## src/rtl/pipeline_stall_ctrl.sv

```systemverilog
// Central stall/flush control for the five-stage core: RAW hazard detection,
// taken-branch flushes, SRAM wait sequencing and saturating perf counters.
module pipeline_stall_ctrl #(
  parameter int MEM_WAIT_CYCLES = 5,
  parameter int CNT_W           = 16
) (
  input  logic             clk,
  input  logic             rst_n,
  input  logic             forward_en,
  input  logic             ID_valid,
  input  logic [3:0]       ID_src1,
  input  logic [3:0]       ID_src2,
  input  logic             ID_two_src,
  input  logic [3:0]       EXE_dst,
  input  logic             EXE_wb_en,
  input  logic             EXE_mem_read,
  input  logic [3:0]       MEM_dst,
  input  logic             MEM_wb_en,
  input  logic             MEM_mem_req,
  input  logic             mem_ready,
  input  logic             EXE_branch_taken,
  output logic             pc_freeze,
  output logic             if_id_freeze,
  output logic             id_exe_bubble,
  output logic             if_id_flush,
  output logic             id_exe_flush,
  output logic             exe_mem_freeze,
  output logic             mem_wb_bubble,
  output logic             mem_busy,
  output logic [CNT_W-1:0] stall_count,
  output logic [CNT_W-1:0] flush_count
);

  typedef enum logic [1:0] {IDLE, WAIT, DONE} state_t;

  localparam logic [7:0] WAIT_INIT = 8'(MEM_WAIT_CYCLES - 1);

  state_t     state, state_nxt;
  logic [7:0] wait_cnt, wait_cnt_nxt;
  logic       mem_freeze;
  logic       exe_hit1, exe_hit2, mem_hit1, mem_hit2;
  logic       hazard;

  always_ff @(posedge clk or negedge rst_n) begin
    if (!rst_n) begin
      state    <= IDLE;
      wait_cnt <= 8'd0;
    end else begin
      state    <= state_nxt;
      wait_cnt <= wait_cnt_nxt;
    end
  end

  always_comb begin
    state_nxt    = state;
    wait_cnt_nxt = wait_cnt;
    case (state)
      IDLE: if (MEM_mem_req) begin
        wait_cnt_nxt = WAIT_INIT;
        state_nxt    = WAIT;
      end
      WAIT: begin
        wait_cnt_nxt = (wait_cnt == 8'd0) ? 8'd0 : wait_cnt - 8'd1;
        if (wait_cnt == 8'd0 && mem_ready) state_nxt = DONE;
      end
      // The completing instruction is still in MEM, so its request is ignored.
      DONE:    state_nxt = IDLE;
      default: state_nxt = IDLE;
    endcase
  end

  assign mem_freeze = rst_n & (((state == IDLE) & MEM_mem_req) | (state == WAIT));

  // With forwarding only a load in EXE can't be bypassed; MEM results always can.
  assign exe_hit1 = EXE_wb_en & (EXE_dst == ID_src1) & (~forward_en | EXE_mem_read);
  assign exe_hit2 = EXE_wb_en & (EXE_dst == ID_src2) & (~forward_en | EXE_mem_read);
  assign mem_hit1 = ~forward_en & MEM_wb_en & (MEM_dst == ID_src1);
  assign mem_hit2 = ~forward_en & MEM_wb_en & (MEM_dst == ID_src2);
  assign hazard   = ID_valid & (exe_hit1 | mem_hit1 | (ID_two_src & (exe_hit2 | mem_hit2)));

  assign pc_freeze      = rst_n & (mem_freeze | (~EXE_branch_taken & hazard));
  assign if_id_freeze   = pc_freeze;
  assign id_exe_bubble  = rst_n & ~mem_freeze & ~EXE_branch_taken & hazard;
  assign if_id_flush    = rst_n & ~mem_freeze & EXE_branch_taken;
  assign id_exe_flush   = if_id_flush;
  assign exe_mem_freeze = mem_freeze;
  assign mem_wb_bubble  = mem_freeze;
  assign mem_busy       = rst_n & (state != IDLE);

  always_ff @(posedge clk or negedge rst_n) begin
    if (!rst_n) begin
      stall_count <= '0;
      flush_count <= '0;
    end else begin
      if (pc_freeze && stall_count != '1)   stall_count <= stall_count + CNT_W'(1);
      if (if_id_flush && flush_count != '1) flush_count <= flush_count + CNT_W'(1);
    end
  end

endmodule

```

## config.mk

```make
export PLATFORM = asap7
export DESIGN_NAME = pipeline_stall_ctrl
export DESIGN_NICKNAME = d
export VERILOG_FILES = /design/src/rtl/pipeline_stall_ctrl.sv
export SDC_FILE = /design/constraint.sdc
export NUM_CORES = 1
export LEC_CHECK = 0
export BUFFER_PORTS_ARGS = -buffer_cell BUFx2_ASAP7_75t_R
export CAP_MARGIN = 20
export CORE_MARGIN = 1
export CORE_UTILIZATION = 60
export CORNER = TC
export DETAILED_ROUTE_END_ITERATION = 6
export GPL_TIMING_DRIVEN = 1
export PLACE_DENSITY = 0.88
export SYNTH_ARGS = -nofsm -noshare
export SYNTH_HDL_FRONTEND = slang
export SYNTH_SLANG_ARGS = --single-unit
```

## constraint.sdc

```tcl
# times in ps, capacitances in fF
create_clock -name clk -period 700 [get_ports clk]
set_clock_uncertainty 20 [all_clocks]
set_input_delay 35 -clock clk [delete_from_list [all_inputs] [get_ports clk]]
set_output_delay 35 -clock clk [all_outputs]
set_load 2 [all_outputs]
```

==> metrics.txt, run 1 <==
Buffers on Ports=66; Power Density=6520 mW/mm²; Hold Crit Class=primary input to asynchronous set/reset pin; kind of cell adding the most delay to the critical path=compound AO/OA/AOI/OAI gates; Finish-stage setup viols=0; layout cell share with drive strength beyond 1=0.387; max_slew headroom=0.351; pin count of the biggest net entering global routing=48; post-placement setup slack=306 ps; Buf/Inv on CP=2; CP startpoint=state[0]; Hold Vio Cnt, Final=0; grt ovf=0; nets=414; top_reg_cell synth=DFFASRHQNx1; DP Wirelength=566 µm; worst-margin pin slew=208 ps; vias in the first global route=2,662; Num CTS Buffers=5; post-DR wirelength/cell=1.61 µm; reg-to-reg endpoint=stall_count[12]; r2r worst-path depth=6; CP Capture Point=if_id_freeze; initial core utilization=0.624; clock slew at reported path FFs=between 30 and 40 ps; FF+latch count, synth=42; drt pass-1 iters=4; Die H=roughly 10 µm; reg2reg setup slack=302 ps; Max IR drop VDD=1.71 mV; fraction of registers with async set/reset=1.00; Yosys top cell area share=0.405; H-tree lvl count=2; first-pass GRT wire length=approximately 1200 µm; WP depth=5; total wire length=720 µm; detailed-route via count=2,858; ordered cell list for the critical path=INVx1 -> OA21x2 -> AND2x2 -> OA31x2 -> BUFx2; period utilization=0.588; post-CTS repair timing setup buffer count=0; design area=47.8 µm²; post-synth top area cell=DFFASRHQNx1; Distinct cells, synth=30; post-route minimum period=roughly 410 ps; Ant. Diodes=0; die area=102 µm²; total power=311 µW; fmax=2430 MHz; Critical Path Max Stage Delay=between 70 and 80 ps; Ys Warns=1; syn avg cell area=0.140 µm²; Max clock buf depth=2; fin worst setup slack=just under 300 ps; RSZ-0062 raised after global routing=false; Root Driver=BUFx2; Total Routing Usage GR=0.0894; Worst-Skew Late Latency=56 ps; Slowest cell on crit path=DFFASRHQNx1; WP data required=roughly 650 ps; Setup TNS=0 ps; Cell Area, Synth=39.3 µm²; WHS=8.04 ps; Fill cells=around 350; Pleak=roughly 33 nW; cells after synthesis=280; DRC violations left=0; count leader, synth=DFFASRHQNx1; Chip Width=approximately 10 µm; Area growth syn-to-layout=21.6%; WS Path Type=register to primary output; Clock Sinks=42; CP max FO=19; vias per cell=6.41; drt initial violations=98; PostCTS Resize Cnt=0; max_cap viols=0; Final ANT Viol Nets=0; Slew Limit Fails=0; row cnt=29; Critical Path Source Type=register; crit end category=primary output; Ports=67; status=finished, final reports clean; CTS tree=done; top cells by area, synth=DFFASRHQNx1 41%, XNOR2x2 12%, OA21x2 4.9%; GP Congestion=0.565; critical path arrival=357 ps; sequential area share after synthesis=0.405; Core ar.=63.0 µm²; worst flop-to-flop path startpoint=stall_count[3]; Area after DPL=46.6 µm²; top post-synthesis cells by count=42 x DFFASRHQNx1, 41 x INVx1, 30 x XNOR2x2
## worst min path at each step
stage | start | cells past startpoint | end | slack (ps)
2_1_floorplan | rst_n | 0 | flush_count[0] | -6
3_3_place_gp | wait_cnt[7] | 1 | wait_cnt[7] | 36
3_5_place_dp | wait_cnt[7] | 1 | wait_cnt[7] | 36
4_1_cts | rst_n | 2 | wait_cnt[7] | 11
5_1_grt | MEM_mem_req | 4 | wait_cnt[6] | 11
6_report | rst_n | 2 | state[0] | 8
## cell families after synthesis
family / share of synthesized area
flip-flops: 0.405
buffers and inverters: 0.0709
other: 0.00111
XOR/XNOR: 0.122
AND/OR/NAND/NOR: 0.227
AO/OA/AOI/OAI: 0.174
## placed cells by master, fill, tap and decap left out, types with 6 or more instances in the layout
master        n
AND2x2        8
AND3x1       19
AND4x1        6
AO21x1        7
AOI21x1      13
BUFx2        76
DFFASRHQNx1  42
INVx1        41
NAND2x1      10
NOR2x1       18
OA21x2       19
OAI21x1       7
OR3x1        12
OR4x1        11
TIEHIx1      42
XNOR2x2      30
## final cells by class
type,count,area (µm²),share of cell area
Clock buffer,7,0.744,0.0156
Sequential cell,42,15.9,0.333
Multi-Input combinational cell,184,20.5,0.430
Tie cell,42,1.84,0.0384
Inverter,41,1.79,0.0375
Clock inverter,1,0.0875,0.00183
Tap cell,58,1.69,0.0354
Timing Repair Buffer,71,5.18,0.108
## where the power goes
| group | internal (mW) | switching, mW | leakage (nW) |
|---|---|---|---|
| Clock | 0.0187 | 0.0242 | 0.989 |
| Combinational | 0.0707 | 0.0658 | 24.5 |
| Sequential | 0.0977 | 0.0343 | 7.52 |
| Total | 0.187 | 0.124 | 33.0 |
## state kept, by name, summed over array words and instances, names as in the netlist
register	count
flush_count	16
stall_count	16
wait_cnt	8
state	2
## per-stage QoR
step           std cells  utilization
2_1_floorplan        321            -
3_3_place_gp         433        0.740
3_5_place_dp         433        0.740
4_1_cts              446        0.759
5_1_grt              446        0.759
6_report             446        0.759
## metal layers
layer / vias up / wire length [µm] / global-route usage
M7: - / 0 / 0
M6: 0 / 0 / 0
M5: 0 / 27 / 0.0249
M4: 34 / 89 / 0.0397
M3: 200 / 365 / 0.181
M2: 1516 / 237 / 0.192
M1: 1108 / - / -
## what timing repair did
item / in CTS / in global routing
endpoints found under the hold margin: 46 / 0
endpoints found under the setup margin: 0 / 0
hold buffers: 5 / 0
Note: power is estimated with default switching activity, not from simulation.
==> run 2: changes to the inputs <==
Settings changed: ABC_AREA set to 1, CORE_UTILIZATION 60 to 51, PLACE_DENSITY 0.88 to 0.78.
Clock period 700 ps to 360 ps, I/O delays scaled along.
==> run 2 against run 1 <==
Worst setup slack worse by 280 ps. Clock power is 54% higher. Critical path type is now register to register. Combinational power is 150% higher. Hold slack lost 6.1 ps. Largest power group unchanged.
==> metrics.txt, run 2 <==
Total Routing Usage GR=0.0718; max_slew headroom=0.685; worst-margin pin slew=101 ps; post-synth top area cell=DFFASRHQNx1; pin count of the biggest net entering global routing=23; reg-to-reg endpoint=stall_count[13]; RSZ-0062 raised after global routing=true; highest routing layer actually used=M5; commonest non-fill, non-tap cell in the layout=BUFx2; first-pass GRT wire length=between 1000 and 1500 µm; Setup TNS=0 ps; fin worst setup slack=~12 ps; GP Congestion=0.554; grt ovf=0; CTS tree=done; critical path arrival=362 ps; count leader, synth=INVx1; vias per cell=5.87; WS Path Type=register to register; Chip Width=11.4 µm; Hold Vio Cnt, Final=0; top cells by area, synth=DFFASRHQNx1 35%, XOR2x2 13%, OAI21x1 8.7%; syn avg cell area=0.144 µm²; detailed-route via count=2,976; CP max FO=11; drt initial violations=67; FF+latch count, synth=42; Area growth syn-to-layout=21.4%; dpl cells=489; reg2reg setup slack=between 10 and 15 ps; row cnt=34; top post-synthesis cells by count=45 x INVx1, 42 x DFFASRHQNx1, 38 x XOR2x2; hold path cells=4; Endpoint, Worst Hold=state[1]; M3 WL=380 µm; Critical Path Source Type=register; Root Driver=BUFx2; max_cap viols=0; fmax=around 2900 MHz; nets=465; cells after synthesis=316; status=finished, final reports clean; total wire length=753 µm; vias in the first global route=2,879; M2 wire length=282 µm; M4 Wirelength=between 60 and 70 µm; Num CTS Buffers=5; Ports=67; design area=about 55 µm²; Yosys top cell area share=0.351; Max clock buf depth=2; r2r worst-path depth=8; Cell Area, Synth=45.4 µm²; die area=~130 µm²; crit end category=register; initial core utilization=0.526; Core ar.=between 80 and 90 µm²; Area after DPL=53.6 µm²; Slew Limit Fails=0; Buffers on Ports=66; H-tree lvl count=2; min-delay src=mem_ready; top_reg_cell synth=DFFASRHQNx1; Distinct cells, synth=32; Pleak=39.0 nW; DP Wirelength=623 µm; Hold Crit Class=primary input to register; sequential area share after synthesis=0.351; Power Density=10,900 mW/mm²; total power=600 µW; Worst-Skew Late Latency=55 ps; fraction of registers with async set/reset=1.00; clock slew at reported path FFs=42 ps; post-route minimum period=348 ps; post-DR wirelength/cell=1.49 µm; WHS=1.99 ps; largest registers=flush_count (16), stall_count (16), wait_cnt (8); Clock Sinks=between 40 and 50; Ys Warns=1; post-placement setup slack=between 15 and 20 ps; Die H=11.4 µm; Max IR drop VDD=between 3 and 4 mV; most frequent cells in the layout=78 x BUFx2, 45 x INVx1, 42 x DFFASRHQNx1, 42 x TIEHIx1, 38 x XOR2x2; period utilization=0.966; Final Util=0.639; Final Instance Count excl. Fillers=507; DRC violations left=0; layout cell share with drive strength beyond 1=0.380; WP data required=between 300 and 400 ps; Final ANT Viol Nets=0; drt pass-1 iters=3; Finish-stage setup viols=0; Ant. Diodes=0; worst flop-to-flop path startpoint=stall_count[2]
## run 2: cell count changes after synthesis, moves of 5 or more
cell | previous run | this run
AND4x1 | 6 | 1
NOR3x2 | 0 | 5
XNOR2x2 | 30 | 4
AND3x1 | 19 | 3
OR3x1 | 12 | 6
OR4x1 | 11 | 1
OA21x2 | 19 | 5
XOR2x2 | 0 | 38
NAND2x1 | 10 | 31
NOR2x1 | 18 | 31
OAI21x1 | 7 | 34
AOI21x1 | 13 | 20
## run 2: critical path, cell delays in order (launching register included)
cell         delay (ps)
DFFASRHQNx1          77
NOR3x2               32
NAND3x2              30
NOR3x2               30
NAND3x2              32
NOR2x2               22
NAND2x2              25
NAND2x2              33
OAI21x1              22
## run 2: final cells by class
| cell class | count | area [µm²] |
|---|---|---|
| Fill cell | 470 | 31.1 |
| Tap cell | 68 | 1.98 |
| Inverter | 52 | 2.51 |
| Clock inverter | 2 | 0.160 |
| Sequential cell | 42 | 15.9 |
| Timing Repair Buffer | 84 | 6.36 |
| Clock buffer | 6 | 0.437 |
| Multi-Input combinational cell | 211 | 25.9 |
| Tie cell | 42 | 1.84 |
## run 2: how the worst max path moves through the flow
stage                         startpoint         endpoint  slack (ps)  depth (start not counted)
after floorplan           stall_count[1]  stall_count[10]          23                          9
after global placement    stall_count[2]   stall_count[9]          21                          8
after detailed placement  stall_count[1]  stall_count[13]          17                          8
after CTS                    wait_cnt[0]         state[0]           8                         11
after global routing      stall_count[0]  stall_count[10]          -3                          8
final                     stall_count[2]  stall_count[13]          12                          8
## run 2: cells by family (layout without fill, tap and decap cells)
| group | after synthesis | in the layout | share of synthesized area |
|---|---|---|---|
| AND/OR/NAND/NOR | 98 | 98 | 0.243 |
| AO/OA/AOI/OAI | 71 | 71 | 0.178 |
| buffers and inverters | 62 | 144 | 0.0787 |
| XOR/XNOR | 42 | 42 | 0.148 |
| flip-flops | 42 | 42 | 0.351 |
| other | 1 | 42 | 0.000963 |
## run 2: where the power goes
part	internal [mW]	total, mW	switching (mW)
Clock	0.0195	0.0660	0.0465
Combinational	0.155	0.337	0.182
Sequential	0.159	0.197	0.0386
## run 2: what timing repair did
item | CTS | global route
hold buffers | 6 | 0
endpoints found under the setup margin | 0 | 6
hold endpoints to repair | 46 | 0
setup buffers | 0 | 4
resized for setup | 0 | 1
## run 2: metal layers
metal	global-route usage	vias up
M7	0	-
M5	0.0202	0
M2	0.159	1612
M1	-	1183
M4	0.0268	29
M6	0	0
M3	0.145	152
==> run 3: changes to the inputs <==
Settings changed: CTS_CLUSTER_SIZE set to 25, SETUP_SLACK_MARGIN set to 30.0.
==> run 3 against run 2 <==
Fmax increased by 7.7%. Via count is 4.5% higher. Register-to-register slack better by 25 ps. Die area did not move. Worst setup slack better by 25 ps. Cell count rose by 4.5%. Power grew 6.4%. Non-clock buffer count rose by 23. Sequential power hardly changed. Hold slack improved by 2.5 ps. Combinational power rose by 6.5%.
==> metrics.txt, run 3 (synthesis gave the netlist of run 2 again) <==
fmax=~3100 MHz; CTS tree=done; Slew Limit Fails=0; Combinational Power Share=0.562; GP Congestion=0.538; DP Wirelength=around 630 µm; Final ANT Viol Nets=0; Critical Path Source Type=register; max_slew headroom=0.698; worst-margin pin slew=96.6 ps; clock slew at reported path FFs=38 ps; Clock Sinks=42; most frequent cells in the layout=78 x BUFx2, 44 x INVx1, 42 x DFFASRHQNx1, 42 x TIEHIx1, 38 x XOR2x2; Hold Crit Class=primary input to register; Slowest cell on crit path=DFFASRHQNx1; WP depth=10; die area=131 µm²; initial core utilization=0.526; Core ar.=86.3 µm²; M4 Wirelength=66 µm; Sequential Power Share=0.311; CP Capture Point=state[0]; Ant. Diodes=0; grt ovf=0; reg2reg setup slack=~37 ps; Fill cells=roughly 470; Max IR drop VDD=3.47 mV; post-route minimum period=323 ps; largest registers=flush_count (16), stall_count (16), wait_cnt (8); Setup TNS=0 ps; Int Power=364 µW; footprint of the multi-input gates=26.2 µm²; DRC violations left=0; first-pass GRT wire length=1400 µm; Pleak=approximately 44 nW; drt initial violations=46; fin worst setup slack=36.9 ps; M2 wire length=299 µm; Finish-stage setup viols=0; Num CTS Buffers=5; crit end category=register; Clock Power Share=0.127; Hold Vio Cnt, Final=0; pin count of the biggest net entering global routing=31; Max clock buf depth=2; nets=between 400 and 500; total wire length=825 µm; M3 WL=429 µm; Area growth syn-to-layout=27.3%; worst flop-to-flop path startpoint=wait_cnt[0]; drt pass-1 iters=2; switch share=0.430; Buf/Inv on CP=0; vias per cell=between 5 and 6; CP startpoint=wait_cnt[0]; status=finished, final reports clean; Power Density=11,000 mW/mm²; Ports=67; ordered cell list for the critical path=NAND2x1 -> NOR2x1 -> NAND2x1 -> NOR2x1 -> NAND2x1 -> NOR2x1 -> NAND2x2 -> NAND2x2 -> AND3x1 -> AOI21x1; switching power=275 µW; FF/Latch Area=about 16 µm²; WP data required=377 ps; Total Routing Usage GR=0.0792; r2r worst-path depth=10; max_cap viols=0; Worst-Skew Late Latency=55 ps; vias in the first global route=3,121; row cnt=34; Buffers on Ports=66; Critical Path Max Stage Delay=71 ps; Chip Width=11.4 µm; H-tree lvl count=2; detailed-route via count=3,110; post-DR wirelength/cell=approximately 1.6 µm; period utilization=0.897; commonest non-fill, non-tap cell in the layout=BUFx2; critical path arrival=340 ps; Die H=11.4 µm; CP max FO=5; Root Driver=BUFx2; layout cell share with drive strength beyond 1=0.420; reg-to-reg endpoint=state[0]; WS Path Type=register to register; post-placement setup slack=roughly 16 ps; kind of cell adding the most delay to the critical path=simple AND/OR/NAND/NOR gates; RSZ-0062 raised after global routing=true
run 3: cell types whose count changed in the layout (fill, tap and decap cells not counted):
cell,before,now
NAND2x1,30,29
BUFx6f,1,4
BUFx10,0,2
INVx2,4,5
INVx4,2,1
INVx3,2,1
BUFx3,11,30
INVx1,45,44
NOR2x1,31,29
NOR2x2,1,3
NAND2x2,4,6
run 3: layer usage:
| metal | GRT usage | part of all wire |
|---|---|---|
| M5 | 0.0233 | 0.036 |
| M4 | 0.0277 | 0.080 |
| M3 | 0.166 | 0.52 |
| M6 | 0 | 0 |
| M7 | 0 | 0 |
| M2 | 0.170 | 0.36 |
run 3: area by class of cell:
class | instances | area share
clock buffer | 7 | 0.0134
tap | 68 | 0.0343
timing repair buffer | 107 | 0.148
tie | 42 | 0.0318
sequential | 42 | 0.275
inverter | 52 | 0.0436
multi-input combinational | 212 | 0.454
run 3: worst min-delay path by stage:
stage               slack, ps       from  cells after the start             end
global placement          0.3      rst_n                      1  flush_count[1]
detailed placement      -0.05      rst_n                      1  flush_count[1]
floorplan                 -23      rst_n                      0  flush_count[0]
CTS                         4  mem_ready                      5        state[0]
global route                4  mem_ready                      5        state[0]
finish                      4  mem_ready                      5        state[0]
run 3: worst reg2reg max path, delay by kind of cell (launching register included):
family	cells	stage delay (ps)
flip-flops	1	71
AO/OA/AOI/OAI	1	13
AND/OR/NAND/NOR	9	203
run 3: timing repair:
| action | in CTS | in global routing |
|---|---|---|
| resized for setup | 3 | 4 |
| setup buffers | 14 | 10 |
| hold buffers | 7 | 0 |
| endpoints found under the setup margin | 17 | 24 |
| pin swaps | 6 | 11 |
| gates cloned | 1 | 0 |
| hold endpoints to repair | 45 | 0 |
run 3: metrics by stage:
| step | power, mW | hold slack [ps] | util | area, µm² | cells |
|---|---|---|---|---|---|
| global placement | 0.526 | 0.292 | 0.624 | 53.8 | 491 |
| finish | 0.639 | 4.47 | 0.670 | 57.8 | 530 |
| floorplan | 0.471 | -23.2 | - | 47.2 | 357 |
| detailed placement | 0.531 | -0.0499 | 0.624 | 53.8 | 491 |
| CTS | 0.628 | 3.80 | 0.656 | 56.6 | 520 |
| global route | 0.664 | 4.47 | 0.670 | 57.8 | 530 |
run 3: power by group through the flow:
stage / combinational, mW / sequential [mW] / clock [mW]
global placement: 0.326 / 0.200 / 0
finish: 0.359 / 0.199 / 0.0812
CTS: 0.348 / 0.197 / 0.0825
global route: 0.377 / 0.202 / 0.0849
floorplan: 0.272 / 0.198 / 0
detailed placement: 0.329 / 0.202 / 0
